==> src/rtl/lae_pkg.sv <==
// lae_pkg: shared types and round-constant helpers for the LAE sequencer.
package lae_pkg;
    typedef enum logic [2:0] {IDLE, INIT, STREAM, FIN, TAG} state_e;
    localparam int RCON_W = 5;
    localparam logic [RCON_W-1:0] RCON_SEED = 5'h01;
    function automatic logic [RCON_W-1:0] lfsr_next(input logic [RCON_W-1:0] r);
        return {r[3:0], r[4] ^ r[2]};
    endfunction
endpackage

==> src/rtl/lae_rcon_lfsr.sv <==
// lae_rcon_lfsr: round-constant LFSR, reseeded at session start and stepped once per completed round.
module lae_rcon_lfsr
    import lae_pkg::*;
(
    input  logic              clk,
    input  logic              rst_n,
    input  logic              seed_i,
    input  logic              adv_i,
    output logic [RCON_W-1:0] rcon_o
);
    logic [RCON_W-1:0] rcon_q, rcon_d;
    always_comb rcon_d = seed_i ? RCON_SEED : adv_i ? lfsr_next(rcon_q) : rcon_q;
    always_ff @(posedge clk or negedge rst_n) begin
        if (!rst_n) rcon_q <= RCON_SEED;
        else rcon_q <= rcon_d;
    end
    assign rcon_o = rcon_q;
endmodule

==> src/rtl/lae_seq_ts.sv <==
// lae_seq_ts: valid/ready sequencer for the shared LAE round datapath.
// Owns the session FSM, round timing, rcon and a per-share output register; shares are never combined.
module lae_seq_ts
    import lae_pkg::*;
#(
    parameter int NSHARE       = 4,
    parameter int WORD         = 10,
    parameter int INIT_ROUNDS  = 16,
    parameter int FINAL_ROUNDS = 16,
    parameter int RND_LAT      = 1,
    parameter int TAG_WORDS    = 8,
    localparam int DW          = NSHARE * WORD,
    localparam int SEL_W       = TAG_WORDS > 1 ? $clog2(TAG_WORDS) : 1
) (
    input  logic              clk,
    input  logic              rst_n,
    input  logic              start_i,
    input  logic              in_valid_i,
    output logic              in_ready_o,
    input  logic [DW-1:0]     in_data_i,
    input  logic              in_ad_i,
    input  logic              in_last_i,
    output logic              out_valid_o,
    input  logic              out_ready_i,
    output logic [DW-1:0]     out_data_o,
    output logic              out_tag_o,
    output logic              out_last_o,
    output logic              dp_load_o,
    output logic              dp_absorb_o,
    output logic              dp_encrypt_o,
    output logic              dp_round_o,
    output logic [RCON_W-1:0] dp_rcon_o,
    output logic [DW-1:0]     dp_din_o,
    input  logic [DW-1:0]     dp_cout_i,
    output logic [SEL_W-1:0]  dp_tag_sel_o,
    input  logic [DW-1:0]     dp_tag_i,
    output logic              busy_o,
    output logic              done_o
);
    localparam int LAT_W  = RND_LAT > 1 ? $clog2(RND_LAT) : 1;
    localparam int CNT_W  = $clog2((INIT_ROUNDS > FINAL_ROUNDS ? INIT_ROUNDS : FINAL_ROUNDS) + 1);
    localparam int TAG_CW = $clog2(TAG_WORDS + 1);

    state_e            state_q, state_d;
    logic              rnd_pend_q, rnd_pend_d;
    logic [LAT_W-1:0]  lat_q, lat_d;
    logic [CNT_W-1:0]  rounds_q, rounds_d;
    logic              enc_pend_q, last_q;
    logic [TAG_CW-1:0] tag_cnt_q;
    logic              out_valid_q, out_tag_q, out_last_q;
    logic [WORD-1:0]   out_q [NSHARE];
    logic              round_end, last_rnd, out_free, accept, tag_ld, fin_go;

    always_ff @(posedge clk or negedge rst_n) begin
        if (!rst_n) state_q <= IDLE;
        else state_q <= state_d;
    end

    always_comb begin
        state_d = state_q;
        case (state_q)
            IDLE:    if (start_i) state_d = INIT;
            INIT:    if (last_rnd) state_d = STREAM;
            STREAM:  if (last_rnd && last_q) state_d = FIN;
            FIN:     if (last_rnd) state_d = TAG;
            TAG:     if (done_o) state_d = IDLE;
            default: state_d = IDLE;
        endcase
    end

    always_comb begin
        out_free     = !out_valid_q || out_ready_i;
        in_ready_o   = state_q == STREAM && !rnd_pend_q && !enc_pend_q && (in_ad_i || out_free);
        accept       = in_valid_i && in_ready_o;
        dp_absorb_o  = accept && in_ad_i;
        dp_encrypt_o = accept && !in_ad_i;
        dp_load_o    = state_q == IDLE && start_i;
        dp_round_o   = rnd_pend_q && lat_q == '0;
        dp_din_o     = in_data_i;
        dp_tag_sel_o = tag_cnt_q[SEL_W-1:0];
        fin_go       = state_q == FIN && !rnd_pend_q && !out_valid_q;
        tag_ld       = state_q == TAG && tag_cnt_q != TAG_CW'(TAG_WORDS) && out_free;
        done_o       = state_q == TAG && out_valid_q && out_ready_i && out_last_q;
        busy_o       = state_q != IDLE;
        out_valid_o  = out_valid_q;
        out_tag_o    = out_valid_q && out_tag_q;
        out_last_o   = out_valid_q && out_last_q;
    end

    // A round is issued the cycle after load/absorb/capture, so ciphertext is captured before the state moves on.
    always_comb begin
        round_end  = rnd_pend_q && lat_q == LAT_W'(RND_LAT - 1);
        last_rnd   = round_end && rounds_q == CNT_W'(1);
        lat_d      = rnd_pend_q && !round_end ? lat_q + 1'b1 : '0;
        rnd_pend_d = dp_load_o || fin_go || dp_absorb_o || enc_pend_q || (rnd_pend_q && !last_rnd);
        rounds_d   = dp_load_o ? CNT_W'(INIT_ROUNDS) :
                     fin_go ? CNT_W'(FINAL_ROUNDS) :
                     (dp_absorb_o || enc_pend_q) ? CNT_W'(1) :
                     round_end ? rounds_q - 1'b1 : rounds_q;
    end

    always_ff @(posedge clk or negedge rst_n) begin
        if (!rst_n) begin
            rnd_pend_q  <= 1'b0;
            lat_q       <= '0;
            rounds_q    <= '0;
            enc_pend_q  <= 1'b0;
            last_q      <= 1'b0;
            tag_cnt_q   <= '0;
            out_valid_q <= 1'b0;
            out_tag_q   <= 1'b0;
            out_last_q  <= 1'b0;
        end else begin
            rnd_pend_q  <= rnd_pend_d;
            lat_q       <= lat_d;
            rounds_q    <= rounds_d;
            enc_pend_q  <= dp_encrypt_o;
            last_q      <= dp_load_o ? 1'b0 : (accept && in_last_i) ? 1'b1 : last_q;
            tag_cnt_q   <= dp_load_o ? '0 : tag_ld ? tag_cnt_q + 1'b1 : tag_cnt_q;
            out_valid_q <= (enc_pend_q || tag_ld) ? 1'b1 : (out_valid_q && out_ready_i) ? 1'b0 : out_valid_q;
            out_tag_q   <= tag_ld ? 1'b1 : enc_pend_q ? 1'b0 : out_tag_q;
            out_last_q  <= tag_ld ? tag_cnt_q == TAG_CW'(TAG_WORDS - 1) : enc_pend_q ? 1'b0 : out_last_q;
        end
    end

    for (genvar s = 0; s < NSHARE; s++) begin : g_share
        always_ff @(posedge clk or negedge rst_n) begin
            if (!rst_n) out_q[s] <= '0;
            else if (enc_pend_q) out_q[s] <= dp_cout_i[s*WORD +: WORD];
            else if (tag_ld) out_q[s] <= dp_tag_i[s*WORD +: WORD];
        end
        assign out_data_o[s*WORD +: WORD] = out_q[s];
    end

    lae_rcon_lfsr u_rcon (
        .clk    (clk),
        .rst_n  (rst_n),
        .seed_i (dp_load_o),
        .adv_i  (round_end),
        .rcon_o (dp_rcon_o)
    );
endmodule
==> config.mk <==
export PLATFORM = ihp-sg13g2
export DESIGN_NAME = lae_seq_ts
export DESIGN_NICKNAME = d
export VERILOG_FILES = /design/src/rtl/lae_pkg.sv /design/src/rtl/lae_rcon_lfsr.sv /design/src/rtl/lae_seq_ts.sv
export SDC_FILE = /design/constraint.sdc
export NUM_CORES = 1
export LEC_CHECK = 0
export ABC_CLOCK_PERIOD_IN_PS = 2400
export BUFFER_PORTS_ARGS = -buffer_cell sg13g2_buf_2
export CAP_MARGIN = 0
export CORE_MARGIN = 18
export CORE_UTILIZATION = 30
export CTS_CLUSTER_SIZE = 6
export DETAILED_ROUTE_END_ITERATION = 10
export GPL_TIMING_DRIVEN = 0
export RECOVER_POWER = 50
export SYNTH_ARGS = -nofsm -noshare
export SYNTH_HDL_FRONTEND = slang
export SYNTH_SLANG_ARGS = --single-unit
==> constraint.sdc <==
create_clock -name clk -period 2.4 [get_ports clk]
set_clock_uncertainty 0.05 [all_clocks]
set_input_delay 0.36 -clock clk [delete_from_list [all_inputs] [get_ports clk]]
set_output_delay 0.36 -clock clk [all_outputs]
set_load 0.03 [all_outputs]
==> flow_summary.toml, run 1 <==
[clock_tree]
cts_resized = 0
cts.htree.levels = 4
cts_tree = "done"
hold_buffers = 0
clk_path_buf_depth = 2
cts_setup_buffers = 0
numCtsBuffers = 17
insertion_delay_ps = 290
cts.sinks = 63
root_buffer = "buf_8"
clk_pin_slew_worst_paths_ps = 30

[yosys]
yosysUniqueCellTypes = 29
mappedNetlistArea_um2 = 6690
synth_warnings = 1
avgSynthCellArea_um2 = 13.8
yosys_most_used_dff = "dfrbpq_1"
seq_area_frac_synth_pct = 46.1
syn-num-nets = 613
synthesis.instances = 486
synth-seq-cells = 63

[placement]
hpwl_mm = 16.6
dp_cells = 714
dpl_cell_area_um2 = 8680
place_ws_ps = 771
numPortBuffers = 184
gp_congestion = 0.618

[die]
floorplan.rows = 39
die-area_um2 = 34400
die_x_um = 185
tapCellCount = 0
die_y_um = 185
initial_core_util_pct = 30.5
num_io_pins = 225
core_area_um2 = 21900

[grt]
track_usage_pct = 7.93
overflow = 0
antenna_found_initial = 0
grt_pass1_vias = 4263
grt_pass1_wl_mm = 29.8
grt_max_degree = 17

[cells_and_area]
layout.nets = 860
diodes = 0
fin_cells = 732
drive_above_1_share_pct = 22.7
syn_to_final_growth_pct = 39.5
stdcell_area_um2 = 9340

[detailed_routing]
drt_first_iter_violations = 161
dr_wl_metal4_um = 130
vias = 3934
drt-pass1-iter-count = 4
drc_errors = 0
wl_per_cell_um = 27.5
wl_metal3_mm = 9.92
wl_metal2_mm = 10.1
via_per_inst = 5.37
wl_mm = 20.1
antenna_left = 0

[timing]
setup_ws_ps = 738
fmax_mhz = 602
tns_ps = 0
worst_pin_slew_ps = 335
finalSetupViolCount = 0
max_slew_margin_pct = 86.6
rsz0062_at_grt = "false"
period_share_pct = 69.2
whs_ps = 166
fin_crit_ps = 1660
drv_fanout = 1
slew_viol_final = 0
final_hold_viol_count = 0

[power_and_ir_drop]
powerDensity_nw_per_um2 = 535
vdd_drop_max_uv = 5060
p_leak_nw = 836

[setup_path]
r2r_start = "tag_cnt_q[0]$_DFFE_PN0P_"
startpoint = "rnd_pend_q$_DFF_PN0_"
crit_fanout = 8
r2r_slack_ps = 910
worstPathRequired_ps = 1990
cp.arrival_ps = 1250
critPathLaunchType = "register"
cp-end-kind = "output port"
worstSetupPathType = "reg -> out"

[hold_path]
worstHoldStart = "in_ad_i"
hold_class = "in -> reg"

[run_status]
failed_checks = "fanout limit"
outcome = "complete, but fails checks"

[job]
maxCapViolCount = 0
through the flow:
step | util (%) | power [mW]
global placement | 38.1 | 3.63
floorplan | - | 3.09
finish | 42.6 | 5.00
detailed placement | 39.6 | 3.68
global route | 42.6 | 5.25
CTS | 43.0 | 5.08
registers in the layout, summed over array words and instances, names as in the netlist:
signal / flops
out_data_o: 40
rounds_q: 5
u_rcon.rcon_o: 5
tag_cnt_q: 4
state_q: 3
enc_pend_q: 1
last_q: 1
out_last_q: 1
out_tag_q: 1
out_valid_o: 1
rnd_pend_q: 1
synthesized netlist by cell type (2+ instances only):
library cell | n | share of area, %
inv_1 | 87 | 7.1
nor3_1 | 8 | 1.1
o21ai_1 | 47 | 6.4
buf_1 | 64 | 6.9
nand3_1 | 3 | 0.41
buf_8 | 4 | 1.4
xnor2_1 | 5 | 1.1
or3_1 | 2 | 0.38
nor2b_1 | 7 | 0.95
nand2b_1 | 7 | 0.95
nor2_1 | 11 | 1.2
dfrbpq_1 | 63 | 46
a22oi_1 | 41 | 6.6
xor2_1 | 2 | 0.43
and2_1 | 5 | 0.68
nand4_1 | 3 | 0.49
buf_2 | 13 | 1.8
a21oi_1 | 92 | 12
nand3b_1 | 2 | 0.38
nand2_1 | 8 | 0.87
or2_1 | 4 | 0.54
power breakdown:
group	switching [mW]	internal, mW
clock network	0.384	0.997
registers	0.169	2.06
logic	0.880	0.504
cells by family (layout without fill, tap and decap cells):
kind of cell           Yosys count  after routing  synth area share, %
AO/OA/AOI/OAI                  181            181                 25.7
buffers and inverters          168            414                 17.2
AND/OR/NAND/NOR                 66             66                 9.19
flip-flops                      63             63                 46.1
XOR/XNOR                         7              7                 1.52
multiplexers                     1              1                0.271
final cells by class:
class                      instances  area [µm²]
fill                            1443       12600
sequential                        63        3090
multi-input combinational        255        2450
timing repair buffer             228        1890
clock buffer                      17         749
buffer                            81         675
inverter                          87         474
clock inverter                     1        5.44
routing by layer:
metal | track usage (%) | vias to the layer above | share of wire [%]
Metal2 | 18.1 | 1787 | 50
Metal1 | - | 2118 | -
Metal3 | 14.0 | 29 | 49
Metal5 | 0 | - | 0
Metal4 | 0 | 0 | 0.65
critical path: stages (launching register included):
cell      delay, ps
dfrbpq_1        160
buf_1           140
or2_1           150
nor3_1          130
nand2_1         100
nor3_1          130
buf_2           150
final timing paths:
check / depth (start not counted) / endpoint
setup / recovery: 6 / dp_encrypt_o
hold / removal: 2 / enc_pend_q$_DFF_PN0_
setup reg to reg: 7 / out_data_o[11]$_DFFE_PN0P_
hold reg to reg: 2 / out_tag_q$_DFFE_PN0P_
max in group asynchronous: 5 / out_data_o[31]$_DFFE_PN0P_
min in group asynchronous: 3 / tag_cnt_q[0]$_DFFE_PN0P_
cell usage in the layout (no fill, tap or decap), drive strengths merged:
cell type,count
buf,326
or4,1
mux2,1
a21o,1
and4,1
xnor2,5
nand3b,2
or2,4
nor2b,7
o21ai,47
a21oi,92
dfrbpq,63
nand4,3
and2,5
nand2,8
xor2,2
a22oi,41
or3,2
and3,1
nor4,2
nand2b,7
nor2,12
nand3,3
nor3,8
inv,88
Note: power is estimated with default switching activity, not from simulation.
==> run 2, diff against run 1 <==
Settings changed: ABC_AREA set to 1, ABC_CLOCK_PERIOD_IN_PS 2400 to 1430.
Clock period 2.4 ns to 1.43 ns, I/O delays scaled along.
==> flow_summary.toml, run 2 <==
[run_status]
outcome = "complete, but fails checks"
failed_checks = "fanout limit"

[placement]
place_ws_ps = -389
hpwl_mm = 15.1
dpl_cell_area_um2 = 8410
gp_congestion = 0.642
dp_cells = 618
numPortBuffers = 184

[timing]
period_share_pct = 95.0
max_slew_margin_pct = 90.1
finalSetupViolCount = 0
fin_crit_ps = 1360
final_hold_viol_count = 0
setup_ws_ps = 70.8
slew_viol_final = 0
drv_fanout = 1
worst_pin_slew_ps = 248
fmax_mhz = 736
whs_ps = 83.2
rsz0062_at_grt = "true"

[setup_path]
crit_fanout = 5
ff2ff_path_depth = 10
worstPathRequired_ps = 1170
rr_endpoint = "out_data_o[35]$_DFFE_PN0P_"
cp-end-kind = "output port"
worstSetupPathType = "reg -> out"
r2r_start = "state_q[1]$_DFFE_PN0P_"
r2r_slack_ps = 130
critPathLaunchType = "register"
cp.arrival_ps = 1090

[die]
die_x_um = 183
core_area_um2 = 21100
tapCellCount = 0
floorplan.rows = 38
die-area_um2 = 33700
num_io_pins = 225
die_y_um = 183
initial_core_util_pct = 30.9

[hold_path]
hold-path-endpoint = "last_q$_DFFE_PN0P_"
hold_class = "in -> reg"
holdPathStages = 3
worstHoldStart = "in_last_i"

[cells_and_area]
largest_reg_flops = 40
drive_above_1_share_pct = 39.6
final_common_cell = "buf_1"
layout.nets = 770
final_util_pct = 43.6
diodes = 0
layout_common_cells = "139 x buf_1, 126 x buf_2, 58 x dfrbpq_1"
fin_cells = 642
stdcell_area_um2 = 9200
syn_to_final_growth_pct = 41.0

[yosys]
mappedNetlistArea_um2 = 6530
ys_top_cells_by_area = "dfrbpq_1 47%, a21oi_2 8.7%, o21ai_1 6.8%"
synth.largest_area_cell = "dfrbpq_1"
yosysTopAreaCellShare_pct = 47.3
yosys_most_used_dff = "dfrbpq_1"
avgSynthCellArea_um2 = 16.1
seq_area_frac_synth_pct = 47.3
synth_warnings = 1
synth_most_common_cell = "dfrbpq_1"
yosysUniqueCellTypes = 27
synth-seq-cells = 63
syn-num-nets = 532
synthesis.instances = 405
synthTopCellsByCount = "63 x dfrbpq_1, 53 x buf_1, 49 x o21ai_1"

[clock_tree]
cts.sinks = 63
hold_buffers = 0
cts_tree = "done"
numCtsBuffers = 17
clk_path_buf_depth = 2
cts.htree.levels = 4
insertion_delay_ps = 300
clk_pin_slew_worst_paths_ps = 30
root_buffer = "buf_8"

[grt]
grt_pass1_vias = 3711
grt_pass1_wl_mm = 26.7
grt_max_degree = 17
track_usage_pct = 7.15
antenna_found_initial = 0
overflow = 0

[detailed_routing]
drc_errors = 0
drt-pass1-iter-count = 4
via_per_inst = 5.27
wl_mm = 17.9
vias = 3384
wl_metal3_mm = 8.37
drt_first_iter_violations = 186
wl_per_cell_um = 27.9
antenna_left = 0
dr_wl_metal4_um = 294
wl_metal2_mm = 9.26

[power_and_ir_drop]
p_leak_nw = 810
vdd_drop_max_uv = 8510
powerDensity_nw_per_um2 = 985

[job]
maxCapViolCount = 0
[run 2: cell count changes in the layout (fill, tap and decap cells not counted), moves of 6 or more]
cell	previous run	this run
inv_1	88	23
nand2_1	8	16
nand3_1	3	12
buf_2	143	126
nor2_1	11	18
a21oi_1	92	7
a21oi_2	0	39
buf_4	0	6
a22oi_1	41	0
nand2b_1	7	42
buf_1	162	139
nor2_2	1	41
[run 2: area by class of cell]
cell class                 count  area [µm²]
buffer                        63         715
clock buffer                  17         749
clock inverter                 1        5.44
fill                        1337       11900
inverter                      23         127
multi-input combinational    256        2610
sequential                    63        3100
timing repair buffer         219        1890
[run 2: what timing repair did]
item / CTS / global route
setup buffers: 1 / 5
pin swaps: 1 / 4
endpoints found under the setup margin: 42 / 30
resized for setup: 15 / 14
endpoints found under the hold margin: 0 / 0
[run 2: per-stage QoR]
| stage | power, mW | TNS [ps] |
|---|---|---|
| after floorplan | 5.73 | 0 |
| after global placement | 6.68 | 0 |
| after detailed placement | 6.80 | -12970 |
| after CTS | 9.18 | 0 |
| after global routing | 9.52 | -9.00 |
| final | 9.06 | 0 |
[run 2: cell families after synthesis]
kind of cell | after synthesis | synth area share (%)
XOR/XNOR | 4 | 0.890
flip-flops | 63 | 47.3
AND/OR/NAND/NOR | 155 | 22.1
AO/OA/AOI/OAI | 97 | 16.8
buffers and inverters | 86 | 12.9
[run 2: report_power, final]
part	switching [mW]	internal [mW]
clock	0.636	1.67
sequential	0.351	3.43
combinational	1.77	1.20
total	2.76	6.30
[run 2: critical path, stage by stage, from the launching register on]
cell and delay (ps):
dfrbpq_2 210, nor2_2 90, nand2_2 80, nor3_2 100, and2_1 120, and2_2 110
buf_8 80
[run 2: layer usage]
layer	vias up	share of wire, %	GRT usage (%)
Metal1	1808	-	-
Metal2	1534	52	17.2
Metal3	42	47	11.9
Metal4	0	1.6	0
Metal5	-	0	0
[run 2: worst max-delay path by stage]
stage | startpoint | end | slack, ps | cells after the start
floorplan | out_valid_o$_DFFE_PN0P_ | dp_encrypt_o | 80 | 5
global placement | rst_n | out_data_o[0]$_DFFE_PN0P_ | 120 | 1
detailed placement | state_q[1]$_DFFE_PN0P_ | out_data_o[27]$_DFFE_PN0P_ | -390 | 10
CTS | enc_pend_q$_DFF_PN0_ | out_data_o[35]$_DFFE_PN0P_ | 6 | 7
global route | state_q[0]$_DFFE_PN0P_ | dp_encrypt_o | -8 | 6
finish | state_q[0]$_DFFE_PN0P_ | dp_encrypt_o | 70 | 6
==> run 3, diff against run 2 <==
Settings changed: CELL_PAD_IN_SITES_DETAIL_PLACEMENT set to 1, CELL_PAD_IN_SITES_GLOBAL_PLACEMENT set to 2, CORE_UTILIZATION 30 to 25, PLACE_DENSITY_LB_ADDON set to 0.1.
==> flow_summary.toml, run 3 (synthesis results as in run 2) <==
[timing]
rsz0062_at_grt = "false"
slew_viol_final = 0
final_hold_viol_count = 0
drv_fanout = 1
fin_crit_ps = 1340
tns_ps = 0
max_slew_margin_pct = 89.7
worst_pin_slew_ps = 259
fmax_mhz = 745
period_share_pct = 93.9
finalSetupViolCount = 0
setup_ws_ps = 87.5

[setup_path]
cp-endpoint = "dp_encrypt_o"
path_cells = "nor2_2 -> nand2_2 -> nor3_2 -> and2_1 -> and2_1 -> buf_4"
crit_fanout = 4
slowest_stage = "dfrbpq_2"
cp-end-kind = "output port"
max_stage_delay_ps = 200
path_common_cell = "and2_1"
worstSetupPathType = "reg -> out"
ff2ff_path_depth = 10
cp.depth = 6
crit_buf_inv = 1
worstPathRequired_ps = 1170
path_delay_family = "simple AND/OR/NAND/NOR gates"
rr_endpoint = "out_data_o[10]$_DFFE_PN0P_"
r2r_slack_ps = 90
r2r_start = "state_q[1]$_DFFE_PN0P_"
startpoint = "state_q[2]$_DFFE_PN0P_"
critPathLaunchType = "register"
cp.arrival_ps = 1080

[die]
tapCellCount = 0
initial_core_util_pct = 25.5
floorplan.rows = 42
die_x_um = 198
num_io_pins = 225
die_y_um = 198
core_area_um2 = 25600
die-area_um2 = 39000

[grt]
grt_pass1_wl_mm = 29.2
metal3_usage_pct = 10.7
grt_pass1_vias = 3777
busiest_layer = "Metal2"
use_metal2_pct = 17.3
overflow = 0
grt_util_metal4_pct = 0
antenna_found_initial = 0
track_usage_pct = 6.83
grt_max_degree = 17

[detailed_routing]
drt_first_iter_violations = 127
antenna_left = 0
drt-pass1-iter-count = 4
wl_per_cell_um = 30.9
via_per_inst = 5.15
drc_errors = 0
wl_mm = 20.1
vias = 3353

[placement]
place_ws_ps = -389
numPortBuffers = 184
hpwl_mm = 16.9
gp_congestion = 0.678
dpl_cell_area_um2 = 8410

[hold_path]
hold_class = "in -> reg"

[clock_tree]
cts.sinks = 63
clk_path_buf_depth = 2
numCtsBuffers = 17
root_buffer = "buf_8"
cts_tree = "done"
clk_pin_slew_worst_paths_ps = 30
insertion_delay_ps = 290
cts.htree.levels = 4

[cells_and_area]
largest_reg_flops = 40
final_common_cell = "buf_1"
layout.nets = 779
multi_input_area_um2 = 2610
fillers = 1897
syn_to_final_growth_pct = 41.7
final_util_pct = 36.1
layout_common_cells = "156 x buf_1, 117 x buf_2, 57 x dfrbpq_1"
stdcell_area_um2 = 9250
seq_area_um2 = 3100
diodes = 0
drive_above_1_share_pct = 37.8

[power_and_ir_drop]
vdd_drop_max_uv = 7960
powerDensity_nw_per_um2 = 985
p_leak_nw = 1030

[run_status]
outcome = "complete, but fails checks"
failed_checks = "fanout limit"

[job]
maxCapViolCount = 0
==> run 3: how the worst min path moves through the flow <==
stage	start	to	slack, ps	depth (start not counted)
after floorplan	last_q$_DFFE_PN0P_	last_q$_DFFE_PN0P_	210	2
after global placement	last_q$_DFFE_PN0P_	last_q$_DFFE_PN0P_	240	2
after detailed placement	last_q$_DFFE_PN0P_	last_q$_DFFE_PN0P_	230	2
after CTS	in_last_i	last_q$_DFFE_PN0P_	50	3
after global routing	in_last_i	last_q$_DFFE_PN0P_	60	3
final	in_last_i	last_q$_DFFE_PN0P_	70	3
==> run 3: metrics by stage <==
step                      cells  total power [mW]  hold WS [ps]
after global placement      589              6.76           236
after global routing        651              9.57          61.5
after CTS                   640              9.28          49.0
after floorplan             405              5.73           212
final                       651              9.11          69.7
after detailed placement    619              6.85           231
==> run 3: power by group <==
part / internal (mW) / switching [mW] / total [mW]
Combinational: 1.19 / 1.81 / 3.01
Clock: 1.67 / 0.659 / 2.33
Sequential: 3.43 / 0.341 / 3.77
Total: 6.30 / 2.81 / 9.11
==> run 3: final cells by class <==
type / instances / area share [%]
multi-input cells: 256 / 28.3
clock inverters: 1 / 0.0589
repair buffers: 228 / 21.0
inverters: 23 / 1.37
clock buffers: 17 / 8.10
plain buffers: 63 / 7.75
flip-flops and latches: 63 / 33.5
==> run 3: timing repair <==
item	in CTS	in global routing
hold buffers	0	0
setup buffers	3	11
pin swaps	2	5
endpoints found under the setup margin	40	39
resized for setup	20	15
==> run 3: worst register-to-register path, stage delays in order, from the launching register on <==
cell and delay, ps:
dfrbpq_2 210, nor2_2 80, nand2_2 70, a21oi_2 110, nand2_2 110, nand2_2 70
buf_16 80, buf_16 60, buf_1 220, nor2_2 80, a21oi_2 60
==> run 3: per-layer routing <==
layer   up-vias  routed length, µm
Metal5        -                  0
Metal4        0                 20
Metal3        6               8790
Metal2     1533              11300
Metal1     1814                  -
